[src/rtl/dmem_pkg.sv]
// Shared encodings for the data-memory arbiter: access sizes, FSM states and
// the alignment/extent helpers used to reject illegal accesses.
package dmem_pkg;

    localparam int unsigned ADDRESS_WIDTH_DEF = 12;
    localparam int unsigned DATA_WIDTH_DEF    = 32;

    localparam logic [1:0] SZ_WORD = 2'b00;
    localparam logic [1:0] SZ_BYTE = 2'b01;
    localparam logic [1:0] SZ_HALF = 2'b10;
    localparam logic [1:0] SZ_ILL  = 2'b11;

    typedef enum logic [1:0] {
        ST_IDLE   = 2'd0,
        ST_ACCESS = 2'd1,
        ST_RESP   = 2'd2
    } state_t;

    // Offset of the last byte touched, relative to the start address.
    function automatic logic [1:0] last_offset(input logic [1:0] size);
        case (size)
            SZ_WORD: return 2'd3;
            SZ_HALF: return 2'd1;
            default: return 2'd0;
        endcase
    endfunction

    function automatic logic misaligned(input logic [1:0] size, input logic [1:0] lo);
        case (size)
            SZ_WORD: return lo != 2'b00;
            SZ_HALF: return lo[0];
            SZ_BYTE: return 1'b0;
            default: return 1'b1;
        endcase
    endfunction

endpackage

[src/rtl/dmem_arbiter_rr_arb2.sv]
// Two-way round-robin arbiter; the priority pointer moves only when a grant
// is actually issued.
module rr_arb2 (
    input  logic       clk,
    input  logic       rst_n,
    input  logic       i_en,
    input  logic [1:0] i_req,
    output logic [1:0] o_gnt
);

    // Index of the port granted most recently; reset to 1 so port 0 wins first.
    logic r_last;

    always_comb begin
        o_gnt = '0;
        if (i_en) begin
            case (i_req)
                2'b01:   o_gnt = 2'b01;
                2'b10:   o_gnt = 2'b10;
                2'b11:   o_gnt = r_last ? 2'b01 : 2'b10;
                default: o_gnt = '0;
            endcase
        end
    end

    always_ff @(posedge clk) begin
        if (!rst_n) begin
            r_last <= 1'b1;
        end else if (|o_gnt) begin
            r_last <= o_gnt[1];
        end
    end

endmodule

[src/rtl/dmem_arbiter.sv]
// Arbitrates CPU (port 0) and loader/DMA (port 1) accesses onto a single
// data-memory port: grant, one RAM cycle, then a one-cycle done response.
module dmem_arbiter
    import dmem_pkg::*;
#(
    parameter int unsigned ADDRESS_WIDTH = ADDRESS_WIDTH_DEF,
    parameter int unsigned DATA_WIDTH    = DATA_WIDTH_DEF
) (
    input  logic                        clk,
    input  logic                        rst_n,
    input  logic [1:0]                  req_i,
    input  logic [1:0]                  we_i,
    input  logic [1:0][1:0]             size_i,
    input  logic [1:0][ADDRESS_WIDTH-1:0] addr_i,
    input  logic [1:0][DATA_WIDTH-1:0]  wdata_i,
    output logic [1:0]                  gnt_o,
    output logic [1:0]                  done_o,
    output logic                        err_o,
    output logic [DATA_WIDTH-1:0]       rdata_o,
    output logic                        ram_we_o,
    output logic [1:0]                  ram_type_o,
    output logic [ADDRESS_WIDTH-1:0]    ram_a_o,
    output logic [DATA_WIDTH-1:0]       ram_wd_o,
    input  logic [DATA_WIDTH-1:0]       ram_rd_i
);

    state_t                   r_state;
    state_t                   w_next;
    logic                     r_owner;
    logic                     r_we;
    logic [1:0]               r_size;
    logic [ADDRESS_WIDTH-1:0] r_addr;
    logic [DATA_WIDTH-1:0]    r_wdata;
    logic [DATA_WIDTH-1:0]    r_rdata;

    logic                     w_arb_en;
    logic [1:0]               w_gnt;
    logic                     w_sel;
    logic [ADDRESS_WIDTH:0]   w_end;
    logic                     w_err;

    // Arbiter is only enabled in IDLE and out of reset, so no grant can leak
    // while the latch is being cleared.
    assign w_arb_en = rst_n && (r_state == ST_IDLE);
    assign w_sel    = w_gnt[1];

    rr_arb2 u_arb (
        .clk   (clk),
        .rst_n (rst_n),
        .i_en  (w_arb_en),
        .i_req (req_i),
        .o_gnt (w_gnt)
    );

    // Carry out of the end-address sum means the access runs past the top.
    assign w_end = {1'b0, r_addr} + {{(ADDRESS_WIDTH-1){1'b0}}, last_offset(r_size)};
    assign w_err = (r_size == SZ_ILL) || misaligned(r_size, r_addr[1:0]) || w_end[ADDRESS_WIDTH];

    always_ff @(posedge clk) begin
        if (!rst_n) begin
            r_state <= ST_IDLE;
            r_owner <= 1'b0;
            r_we    <= 1'b0;
            r_size  <= SZ_WORD;
            r_addr  <= '0;
            r_wdata <= '0;
            r_rdata <= '0;
        end else begin
            r_state <= w_next;
            if (r_state == ST_IDLE && |w_gnt) begin
                r_owner <= w_sel;
                r_we    <= we_i[w_sel];
                r_size  <= size_i[w_sel];
                r_addr  <= addr_i[w_sel];
                r_wdata <= wdata_i[w_sel];
            end
            if (r_state == ST_ACCESS) begin
                r_rdata <= (!r_we && !w_err) ? ram_rd_i : '0;
            end
        end
    end

    always_comb begin
        w_next     = r_state;
        gnt_o      = '0;
        done_o     = '0;
        err_o      = 1'b0;
        rdata_o    = '0;
        ram_we_o   = 1'b0;
        ram_type_o = '0;
        ram_a_o    = '0;
        ram_wd_o   = '0;
        case (r_state)
            ST_IDLE: begin
                gnt_o = w_gnt;
                if (|w_gnt) w_next = ST_ACCESS;
            end
            ST_ACCESS: begin
                ram_we_o   = r_we && !w_err;
                ram_type_o = r_size;
                ram_a_o    = r_addr;
                ram_wd_o   = r_wdata;
                w_next     = ST_RESP;
            end
            ST_RESP: begin
                done_o  = r_owner ? 2'b10 : 2'b01;
                err_o   = w_err;
                rdata_o = r_rdata;
                w_next  = ST_IDLE;
            end
            default: w_next = ST_IDLE;
        endcase
    end

endmodule

[config.mk]
export PLATFORM = ihp-sg13g2
export DESIGN_NAME = dmem_arbiter
export DESIGN_NICKNAME = d
export VERILOG_FILES = /design/src/rtl/dmem_pkg.sv /design/src/rtl/dmem_arbiter_rr_arb2.sv /design/src/rtl/dmem_arbiter.sv
export SDC_FILE = /design/constraint.sdc
export NUM_CORES = 1
export LEC_CHECK = 0
export BUFFER_PORTS_ARGS = -buffer_cell sg13g2_buf_2
export CORE_ASPECT_RATIO = 1.25
export CORE_MARGIN = 22
export CORE_UTILIZATION = 45
export CTS_CLUSTER_DIAMETER = 100
export DETAILED_ROUTE_END_ITERATION = 7
export PLACE_DENSITY = 0.76
export SLEW_MARGIN = 10
export SYNTH_ARGS = -nofsm -noshare
export SYNTH_HDL_FRONTEND = slang
export SYNTH_SLANG_ARGS = --single-unit
[constraint.sdc]
create_clock -name clk -period 0.95 [get_ports clk]
set_clock_uncertainty 0.15 [all_clocks]
set_input_delay 0.095 -clock clk [delete_from_list [all_inputs] [get_ports clk]]
set_output_delay 0.095 -clock clk [all_outputs]
set_load 0.005 [all_outputs]
==> results of run 1 <==
final timing paths:
check                            from                   endpoint  cells past startpoint
max reg2reg   r_state[1]$_SDFFE_PN0P_   r_wdata[29]$_SDFFE_PN0P_                     12
min reg2reg  r_rdata[23]$_SDFFE_PN0P_   r_rdata[23]$_SDFFE_PN0P_                      2
max           r_state[1]$_SDFFE_PN0P_   r_wdata[29]$_SDFFE_PN0P_                     12
min                          req_i[0]  u_arb.r_last$_SDFFE_PN1P_                      6
cell usage after synthesis:
master,number
dfrbpq_1,83
and2_1,81
nand2_1,81
o21ai_1,80
a21oi_1,75
inv_1,34
a21oi_2,20
buf_2,14
buf_8,12
buf_1,10
buf_4,7
nor2b_1,6
nor3_1,3
buf_16,2
nand3_1,2
nand4_1,2
nor2_2,2
or2_1,2
and3_1,1
inv_4,1
inv_8,1
nand2b_1,1
tiehi,1
repair_timing:
item                                    CTS  global route
gates resized for setup                  82            59
setup buffers                            32            13
endpoints found under the hold margin    81             0
pin swaps                                21            20
endpoints found under the setup margin  166           166
hold buffers                            127             0
routing by layer:
layer	global-route usage (%)	part of all wire [%]	wire, um
Metal4	1.974	9.1	2976
Metal2	35.25	55	17960
Metal3	16.20	36	11860
Metal5	0	0.061	20
placed cells by master, fill, tap and decap left out, types with 8 or more instances in the layout:
cell type      synthesis  routed
buf_2                 14     228
dfrbpq_1              83      81
a21oi_2               20      60
buf_1                 10      40
buf_16                 2      38
buf_4                  7       8
a21oi_1               75      35
nand2_1               81      75
and2_1                81      80
buf_8                 12      45
dlygate4sd3_1          0     127
tiehi                  1      83
o21ai_1               80      80
inv_1                 34      45
through the flow:
stage	hold WS [ns]	total power, mW	worst slack, ns	area (um^2)	instances
6_report	0.08431	10.96	-0.5061	15790	1057
5_1_grt	0.08563	11.25	-0.5680	15790	1057
4_1_cts	0.07484	10.65	-0.3818	15220	1047
3_5_place_dp	0.1189	6.327	-0.4147	11400	868
3_3_place_gp	0.1127	6.285	-0.2050	11400	867
2_1_floorplan	0.04682	5.823	-0.07014	9059	603
logic make-up after synthesis:
family,after synthesis
compound gates,175
flops,83
buf+inv,81
other cells,1
simple gates,181
layout make-up:
type                       count  area share (%)
tie                           83           3.816
clock inverter                13          0.4483
multi-input combinational    356           22.02
sequential                    83           25.78
clock buffer                  17           4.747
timing repair buffer         469           41.71
inverter                      36           1.471
critical path, delay by kind of cell, from the launching register on:
kind	cells	cell delay (ns)
AOI/OAI and AO/OA	2	0.16
buffers and inverters	8	0.66
and+or+nand+nor	2	0.20
DFF	1	0.17
flip-flops by register name, indices dropped and copies added, names as in the netlist:
name / count
r_rdata: 32
r_wdata: 32
r_addr: 12
r_size: 2
r_state: 2
r_owner: 1
r_we: 1
u_arb.r_last: 1
power breakdown:
| group | switching, mW | total [mW] | internal (mW) |
|---|---|---|---|
| sequential | 0.104 | 5.17 | 5.06 |
| clock | 1.23 | 3.79 | 2.56 |
| combinational | 0.831 | 2.01 | 1.18 |
==> results by group, run 1 <==
Setup path
  • Slowest stage delay, CP: 0.17 ns
  • Max stage delay cell, worst path: dfrbpq_1
  • CP Launch Type: register
  • CP cell instances: buf_1 > nor2_2 > buf_2 > buf_1 > nand3_1 > buf_8 > inv_8 > buf_16 > buf_1 > buf_8 > o21ai_1 > a21oi_2
  • Crit path max fanout: 7
  • WP data required: 0.97 ns
  • Reg-to-reg setup timing slack: -0.51 ns
  • Worst setup EP type: register
  • Most used cell, CP: buf_1
  • Worst Path Arrival: 1.48 ns
  • CP Class: register to register

STA
  • Max-slew violation count: 0
  • Setup TNS Final: -59.02 ns
  • Setup slack after layout: -0.5061 ns
  • Slew margin rel.: 92.44%
  • Final Cycle Share: 153.3%
  • Max Freq: 686.8 MHz
  • Max-fanout violation count: 1
  • Unrepaired setup endpoints after global routing: true
  • Period minus WS final: 1.456 ns
  • Worst-Margin Slew: 0.1895 ns
  • Final setup viols: 166
  • Final Hold Violating Endpoints: 0

GRT
  • First-pass GRT wire length: 45.04 mm
  • Total grt overflow: 0
  • Initial antenna violation count: 0
  • GRT Util Overall: 12.81%
  • Vias in the first global route: 5799
  • Largest net degree at the start of global routing: 17

Synthesis
  • Syn Std Cell Area: 8165 um^2
  • Simple-gate share of the synthesized area: 18.44%
  • Sequential area share after synthesis: 49.80%
  • Compound-Gate Fraction of Synth Area: 20.78%
  • Yosys warning count: 1
  • Synth Instances: 521
  • Main area contributors after synthesis: dfrbpq_1 50%, and2_1 9.0%, o21ai_1 8.9%
  • Post-synthesis mux area share: 0%
  • #FFs+latches synth: 83
  • Syn avg cell area: 15.67 um^2
  • Top-area cell type share of the netlist area: 49.80%
  • Xor/xnor share of the synthesized area: 0%
  • Post-synth top area cell: dfrbpq_1
  • Largest family of logic cells by synthesized area: compound AO/OA/AOI/OAI gates
  • Yosys cell types: 23

Route
  • DRT iter0 DRCs: 456
  • Avg WL per Cell: 31.05 um
  • Post-Route WL: 32.82 mm
  • DR vias/cell: 5.697
  • DR vias: 6022
  • Routed Antenna Nets: 0
  • # DRC: 0
  • DRT Pass-1 Iters: 4

Floorplan
  • Die area: 32010 um^2
  • DIE WIDTH: 164.5 um
  • Die height: 194.6 um
  • N_taps: 0
  • Initial Util: 46.15%
  • Core Box Area: 17690 um^2
  • I/O pin count: 214
  • Cell Rows: 39

Clocking
  • H-tree depth: 4
  • Sink Count: 83
  • CTS Buf Count: 17
  • CTS tree: done
  • Reg clk slew, reported paths: 0.03 ns
  • Worst skew pair latency: 0.30 ns
  • Root buf cell: buf_8
  • Clock Path Buffers: 2

Finish
  • Fin nets: 1176
  • P&R area growth vs syn: 93.33%
  • Fin util: 89.23%
  • Register area: 4070 um^2
  • Filler cells: 455
  • Multi-input gate area: 3476 um^2
  • Ratio of cells with drive above 1 in the final layout: 37.84%
  • Ant diodes: 0

Flow run
  • Max-cap violations: 0

Placement
  • Port buffer count: 213
  • Detailed placer's ending HPWL: 18.77 mm
  • GPL Wtd Cong: 0.5978

Power and ir drop
  • LEAKAGE: 343.8 nW
  • Cell area power density: 694.6 nW/um^2
  • Max VDD drop: 25.88 mV

Outcome
  • Status: finished with violations
  • Failing checks: max-fanout violations, negative setup slack

Worst hold path
  • Hold Path Class: primary input to register
(Power assumes the default switching activity.)
==> inputs of run 2 (changes only) <==
--- a/config.mk
+++ b/config.mk
@@ -8,10 +8,11 @@
 export BUFFER_PORTS_ARGS = -buffer_cell sg13g2_buf_2
 export CORE_ASPECT_RATIO = 1.25
 export CORE_MARGIN = 22
-export CORE_UTILIZATION = 45
+export CORE_UTILIZATION = 30
 export CTS_CLUSTER_DIAMETER = 100
 export DETAILED_ROUTE_END_ITERATION = 7
-export PLACE_DENSITY = 0.76
+export GPL_ROUTABILITY_DRIVEN = 0
+export PLACE_DENSITY = 0.53
 export SLEW_MARGIN = 10
 export SYNTH_ARGS = -nofsm -noshare
 export SYNTH_HDL_FRONTEND = slang
==> run 2 against run 1 <==
  * The flow still finishes with violations (max-fanout violations, negative setup slack)
  * Clock power shrank 1%
  * Critical path type is now register to primary output
  * Sequential power about the same
  * Hold slack lost 0.014 ns
  * Cell count about the same
  * First-iteration DRC count decreased by 53%
  * Non-clock buffer count is 1 lower
  * Critical path depth shrank 6
  * Design area is 0.54% higher
  * Fmax rose by 7.8%
  * Total power fell by 1.1%
  * Global-route usage down 4.5 points
  * Combinational power shrank 3%
==> results by group, run 2 (synthesis results as in run 1) <==
Route
  • Routed Antenna Nets: 0 (unchanged)
  • DRT Pass-1 Iters: 5 (was 4)
  • Avg WL per Cell: 25.80 um (was 31.05 um)
  • Metal4 wire length: 751 um (was 2.976 mm)
  • DR vias: 5250 (was 6022)
  • Max layer used: Metal5 (unchanged)
  • Metal3 wire length: 11.02 mm (was 11.86 mm)
  • DRT iter0 DRCs: 213 (was 456)
  • DR vias/cell: 4.972 (was 5.697)
  • # DRC: 0 (unchanged)
  • Post-Route WL: 27.25 mm (was 32.82 mm)
  • Metal2 Routed Length: 15.48 mm (was 17.96 mm)

Clocking
  • CTS Buf Count: 17 (unchanged)
  • Clock Path Buffers: 2 (unchanged)
  • CTS tree: done (unchanged)
  • Sink Count: 83 (unchanged)
  • H-tree depth: 4 (unchanged)
  • Root buf cell: buf_8 (unchanged)
  • Reg clk slew, reported paths: 0.03 ns (about the same)
  • Worst skew pair latency: 0.29 ns (was 0.30 ns)

Floorplan
  • DIE WIDTH: 191.6 um (was 164.5 um)
  • Core Box Area: 26740 um^2 (was 17690 um^2)
  • Die height: 228.4 um (was 194.6 um)
  • Initial Util: 30.54% (was 46.15%)
  • I/O pin count: 214 (unchanged)
  • N_taps: 0 (unchanged)
  • Cell Rows: 48 (was 39)
  • Die area: 43760 um^2 (was 32010 um^2)

Power and ir drop
  • Sw Share: 18.56% (was 19.70%)
  • LEAKAGE: 871.8 nW (was 343.8 nW)
  • Register share of total power: 47.5% (was 47.1%)
  • Net Switching: 2.013 mW (was 2.160 mW)
  • Internal Dissipation: 8.831 mW (was 8.804 mW)
  • Max VDD drop: 7.805 mV (was 25.88 mV)
  • Cell area power density: 683.4 nW/um^2 (was 694.6 nW/um^2)
  • Logic gate share of total power: 17.9% (was 18.3%)
  • Clock Power Share: 34.6% (was 34.5%)
  • Tot Pwr: 10.85 mW (was 10.96 mW)

Finish
  • Fin nets: 1175 (was 1176)
  • Most frequent cells in the layout: 219 x buf_2, 126 x dlygate4sd3_1, 83 x tiehi (was 228 x buf_2, 127 x dlygate4sd3_1, 83 x tiehi)
  • Ant diodes: 0 (unchanged)
  • P&R area growth vs syn: 94.38% (was 93.33%)
  • Most common cell after layout, fill and taps aside: buf_2 (unchanged)
  • Fin util: 59.36% (was 89.23%)
  • Ratio of cells with drive above 1 in the final layout: 35.98% (was 37.84%)
  • Design area: 15870 um^2 (was 15790 um^2)
  • Final std cells w/o fill: 1056 (was 1057)
  • Largest registers: r_rdata (32), r_wdata (32), r_addr (12) (unchanged)

Placement
  • Post-place setup slack: -0.2728 ns (was -0.4147 ns)
  • Port buffer count: 213 (unchanged)
  • Cell total after placement: 867 (was 868)
  • DP Area: 11380 um^2 (was 11400 um^2)
  • Detailed placer's ending HPWL: 19.57 mm (was 18.77 mm)

GRT
  • Vias in the first global route: 5480 (was 5799)
  • GRT Util Overall: 8.303% (was 12.81%)
  • First-pass GRT wire length: 40.45 mm (was 45.04 mm)
  • Largest net degree at the start of global routing: 17 (unchanged)
  • Total grt overflow: 0 (unchanged)
  • Initial antenna violation count: 0 (unchanged)

STA
  • Period minus WS final: 1.351 ns (was 1.456 ns)
  • Max Freq: 740.4 MHz (was 686.8 MHz)
  • Max-slew violation count: 0 (unchanged)
  • Final setup viols: 166 (unchanged)
  • Worst-Margin Slew: 0.1897 ns (was 0.1895 ns)
  • Final Cycle Share: 142.2% (was 153.3%)
  • Final Hold Violating Endpoints: 0 (unchanged)
  • Unrepaired setup endpoints after global routing: true (unchanged)
  • Slew margin rel.: 92.44% (about the same)
  • Setup slack after layout: -0.4006 ns (was -0.5061 ns)
  • Max-fanout violation count: 1 (unchanged)

Setup path
  • CP Launch Type: register (unchanged)
  • Crit. Startpoint: r_state[0]$_SDFFE_PN0P_ (was r_state[1]$_SDFFE_PN0P_)
  • Crit path max fanout: 4 (was 7)
  • Worst setup EP type: primary output (was register)
  • Worst r2r dst: r_addr[9]$_SDFFE_PN0P_ (was r_wdata[29]$_SDFFE_PN0P_)
  • Reg2reg start: r_state[0]$_SDFFE_PN0P_ (was r_state[1]$_SDFFE_PN0P_)
  • R2R depth: 11 (was 12)
  • Worst Path Arrival: 1.11 ns (was 1.48 ns)
  • CP Class: register to primary output (was register to register)
  • WP data required: 0.70 ns (was 0.97 ns)
  • CP Capture Point: ram_wd_o[31] (was r_wdata[29]$_SDFFE_PN0P_)
  • Reg-to-reg setup timing slack: -0.33 ns (was -0.51 ns)

Worst hold path
  • Hold Path Class: primary input to register (unchanged)

Outcome
  • Failing checks: max-fanout violations, negative setup slack (unchanged)
  • Status: finished with violations (unchanged)

Flow run
  • Max-cap violations: 0 (unchanged)
==> run 2: changes by cell type in the layout (fill, tap and decap cells not counted), moves of 8 or more <==
cell	delta
buf_2	-9
buf_1	+10
buf_16	+8
a21oi_2	-9
buf_8	-9
a21oi_1	+9
==> run 2: what timing repair did <==
| item | in CTS | in global routing |
|---|---|---|
| hold buffers | 126 | 0 |
| setup buffers | 33 | 9 |
| pin swaps | 34 | 8 |
| hold endpoints to repair | 79 | 0 |
| setup endpoints to repair | 166 | 167 |
| resized for setup | 112 | 18 |
==> run 2: worst min path at each step <==
stage / from / end / slack, ns / depth (start not counted)
floorplan: size_i[0] / r_size[0]$_SDFFE_PN0P_ / 0.05 / 2
global placement: wdata_i[23] / r_wdata[23]$_SDFFE_PN0P_ / 0.11 / 3
detailed placement: wdata_i[22] / r_wdata[22]$_SDFFE_PN0P_ / 0.12 / 3
CTS: rst_n / u_arb.r_last$_SDFFE_PN1P_ / 0.07 / 4
global route: rst_n / r_state[0]$_SDFFE_PN0P_ / 0.09 / 5
finish: rst_n / r_state[0]$_SDFFE_PN0P_ / 0.07 / 5
==> run 2: area by class of cell <==
cell class | instances | area (um^2)
clock inverter | 13 | 70.76
multi-input combinational | 356 | 3422
fill | 1321 | 10870
inverter | 36 | 244.9
clock buffer | 17 | 749.3
tie | 83 | 602.4
timing repair buffer | 468 | 6710
sequential | 83 | 4072
==> run 2: worst max-delay path, cell delays in order (launching register included) <==
cell and delay (ns):
dfrbpq_2 0.19, nor2b_2 0.16, buf_8 0.12, buf_1 0.09, buf_8 0.08, and2_1 0.09
buf_2 0.08
==> run 2: power groups by stage <==
stage | logic, mW | registers [mW] | clock network (mW)
CTS | 1.85 | 5.15 | 3.84
floorplan | 0.659 | 5.16 | 0
detailed placement | 1.14 | 5.19 | 0
global placement | 1.13 | 5.19 | 0
finish | 1.94 | 5.15 | 3.75
global route | 2.08 | 5.17 | 3.96
==> run 2: through the flow <==
| stage | setup TNS (ns) | hold WS [ns] |
|---|---|---|
| after floorplan | -3.944 | 0.04682 |
| after global placement | -26.53 | 0.1134 |
| after detailed placement | -27.34 | 0.1167 |
| after CTS | -49.45 | 0.07250 |
| after global routing | -63.04 | 0.09299 |
| final | -48.86 | 0.07051 |
==> run 2: layer usage <==
layer | up-vias | track usage [%]
Metal5 | - | 0
Metal2 | 2400 | 22.29
Metal4 | 2 | 0.3399
Metal1 | 2743 | -
Metal3 | 105 | 11.85
==> inputs of run 3 (changes only) <==
--- a/config.mk
+++ b/config.mk
@@ -12,7 +12,9 @@
 export CTS_CLUSTER_DIAMETER = 100
 export DETAILED_ROUTE_END_ITERATION = 7
 export GPL_ROUTABILITY_DRIVEN = 0
+export GPL_TIMING_DRIVEN = 0
 export PLACE_DENSITY = 0.53
+export SKIP_CTS_REPAIR_TIMING = 1
 export SLEW_MARGIN = 10
 export SYNTH_ARGS = -nofsm -noshare
 export SYNTH_HDL_FRONTEND = slang
==> run 3 against run 2 <==
  * The run ends with negative hold slack, max-fanout violations, negative setup slack unresolved
  * Total power increased by 2.7%
  * Design area increased by 5.6%
  * Via count decreased by 0.15%
  * First-iteration DRC count increased by 8.9%
  * Wire length increased by 4.3%
  * Clock power increased by 1%
  * Flip-flop and latch count unchanged
  * Clock-buffer cell count unchanged
  * Non-clock buffer count increased by 9
==> results by group, run 3 (synthesis results as in run 1) <==
Setup path
  • Worst Path Arrival: 1.14 ns (was 1.11 ns)
  • Buffers and inverters on the worst path: 6 (was 4)
  • WP data required: 0.70 ns (about the same)
  • Max stage delay cell, worst path: dfrbpq_2 (unchanged)
  • Slowest stage delay, CP: 0.19 ns (about the same)
  • Crit path max fanout: 8 (was 4)
  • CP Launch Type: register (unchanged)
  • CP Class: register to primary output (unchanged)
  • Worst setup EP type: primary output (unchanged)
  • Worst path top cell family by delay: buffers and inverters (unchanged)
  • Most used cell, CP: buf_16 (was buf_8)
  • CP cell instances: nor2b_2 > buf_8 > buf_16 > buf_16 > buf_16 > buf_16 > and2_1 > buf_2 (was nor2b_2 > buf_8 > buf_1 > buf_8 > and2_1 > buf_2)

STA
  • Period minus WS final: 1.389 ns (was 1.351 ns)
  • Worst-Margin Slew: 0.2094 ns (was 0.1897 ns)
  • Final Hold Violating Endpoints: 1 (was 0)
  • Slew margin rel.: 91.65% (was 92.44%)
  • Final setup viols: 166 (unchanged)
  • Max-fanout violation count: 1 (unchanged)
  • Max-slew violation count: 0 (unchanged)
  • Max Freq: 720.1 MHz (was 740.4 MHz)
  • Hold_ws: -0.03120 ns (was 0.07051 ns)
  • Final Cycle Share: 146.2% (was 142.2%)
  • Setup slack after layout: -0.4387 ns (was -0.4006 ns)
  • Unrepaired setup endpoints after global routing: true (unchanged)

Finish
  • Largest registers: r_rdata (32), r_wdata (32), r_addr (12) (unchanged)
  • Ratio of cells with drive above 1 in the final layout: 41.22% (was 35.98%)
  • Fin nets: 1184 (was 1175)
  • Design area: 16760 um^2 (was 15870 um^2)
  • Ant diodes: 0 (unchanged)
  • P&R area growth vs syn: 105.2% (was 94.38%)
  • Fin util: 62.68% (was 59.36%)
  • Most common cell after layout, fill and taps aside: buf_2 (unchanged)
  • Filler cells: 1329 (was 1321)
  • Most frequent cells in the layout: 221 x buf_2, 127 x dlygate4sd3_1, 83 x tiehi (was 219 x buf_2, 126 x dlygate4sd3_1, 83 x tiehi)
  • Final std cells w/o fill: 1065 (was 1056)

GRT
  • First-pass GRT wire length: 36.63 mm (was 40.45 mm)
  • Largest net degree at the start of global routing: 17 (unchanged)
  • Total grt overflow: 0 (unchanged)
  • GRT Util Overall: 7.688% (was 8.303%)
  • Vias in the first global route: 4857 (was 5480)
  • Initial antenna violation count: 0 (unchanged)

Clocking
  • H-tree depth: 4 (unchanged)
  • Worst skew pair latency: 0.29 ns (about the same)
  • Root buf cell: buf_8 (unchanged)
  • Reg clk slew, reported paths: 0.03 ns (about the same)
  • CTS Buf Count: 17 (unchanged)
  • CTS tree: done (unchanged)
  • Sink Count: 83 (unchanged)
  • Clock Path Buffers: 2 (unchanged)

Outcome
  • Status: finished with violations (unchanged)
  • Failing checks: negative hold slack, max-fanout violations, negative setup slack (was max-fanout violations, negative setup slack)

Route
  • DR vias: 5242 (was 5250)
  • DR vias/cell: 4.922 (was 4.972)
  • Metal3 wire length: 12.03 mm (was 11.02 mm)
  • Routed Antenna Nets: 0 (unchanged)
  • DRT iter0 DRCs: 232 (was 213)
  • Avg WL per Cell: 26.68 um (was 25.80 um)
  • DRT Pass-1 Iters: 4 (was 5)
  • Post-Route WL: 28.42 mm (was 27.25 mm)
  • # DRC: 0 (unchanged)
  • Metal4 wire length: 803 um (was 751 um)
  • Metal2 Routed Length: 15.58 mm (was 15.48 mm)

Power and ir drop
  • Cell area power density: 664.7 nW/um^2 (was 683.4 nW/um^2)
  • Max VDD drop: 10.20 mV (was 7.805 mV)
  • LEAKAGE: 827.8 nW (was 871.8 nW)

Floorplan
  • Die height: 228.4 um (unchanged)
  • I/O pin count: 214 (unchanged)
  • Cell Rows: 48 (unchanged)
  • Core Box Area: 26740 um^2 (unchanged)
  • N_taps: 0 (unchanged)
  • Initial Util: 30.54% (unchanged)
  • DIE WIDTH: 191.6 um (unchanged)
  • Die area: 43760 um^2 (unchanged)

Flow run
  • Max-cap violations: 0 (unchanged)

Placement
  • Cell total after placement: 855 (was 867)
  • Port buffer count: 212 (was 213)
  • DP Area: 11270 um^2 (was 11380 um^2)
  • Detailed placer's ending HPWL: 20.85 mm (was 19.57 mm)

Worst hold path
  • Hold Path Class: primary input to register (unchanged)
[run 3: worst register-to-register path: stages (launching register included)]
cell and delay [ns]:
dfrbpq_2 0.19, buf_8 0.08, nor2_2 0.07, nand4_1 0.12
buf_4 0.14, inv_8 0.04, buf_8 0.07, buf_16 0.07
buf_16 0.07, buf_16 0.07, buf_16 0.07, a21oi_2 0.06
a21oi_2 0.07
[run 3: final timing paths]
| check | from | cells after the start | to | slack [ns] |
|---|---|---|---|---|
| max reg2reg | r_state[0]$_SDFFE_PN0P_ | 12 | r_wdata[28]$_SDFFE_PN0P_ | -0.43 |
| min | req_i[0] | 4 | r_owner$_SDFFE_PN0P_ | -0.03 |
| min reg2reg | r_rdata[16]$_SDFFE_PN0P_ | 2 | r_rdata[16]$_SDFFE_PN0P_ | 0.13 |
| max | r_state[0]$_SDFFE_PN0P_ | 8 | ram_wd_o[29] | -0.44 |
[run 3: area by class of cell]
cell class | count | area [um^2] | share of cell area (%)
timing repair buffer | 442 | 6543 | 39.04
sequential | 83 | 4075 | 24.32
multi-input combinational | 356 | 3625 | 21.63
buffer | 35 | 876.4 | 5.230
clock buffer | 17 | 749.3 | 4.472
tie | 83 | 602.4 | 3.595
inverter | 36 | 215.9 | 1.288
clock inverter | 13 | 70.76 | 0.4223
[run 3: per-stage QoR]
stage	setup WS, ns	hold WS (ns)	setup TNS [ns]	power [mW]
3_5_place_dp	-0.9851	0.1180	-71.86	6.341
4_1_cts	-0.9692	-0.2088	-91.82	10.20
6_report	-0.4387	-0.03120	-57.27	11.14
5_1_grt	-0.5132	-0.03057	-68.60	11.52
3_3_place_gp	-0.2956	0.1160	-28.17	6.247
2_1_floorplan	-0.07014	0.04682	-3.944	5.823
[run 3: power by group]
group	internal [mW]	switching, mW
Combinational	1.39	0.807
Sequential	5.07	0.0895
Clock	2.56	1.23
Total	9.01	2.13
[run 3: per-layer routing]
metal / global-route usage [%] / part of all wire (%) / vias to the layer above
Metal1: - / - / 2765
Metal5: 0 / 0 / -
Metal4: 0 / 2.8 / 0
Metal2: 19.33 / 55 / 2368
Metal3: 12.22 / 42 / 109
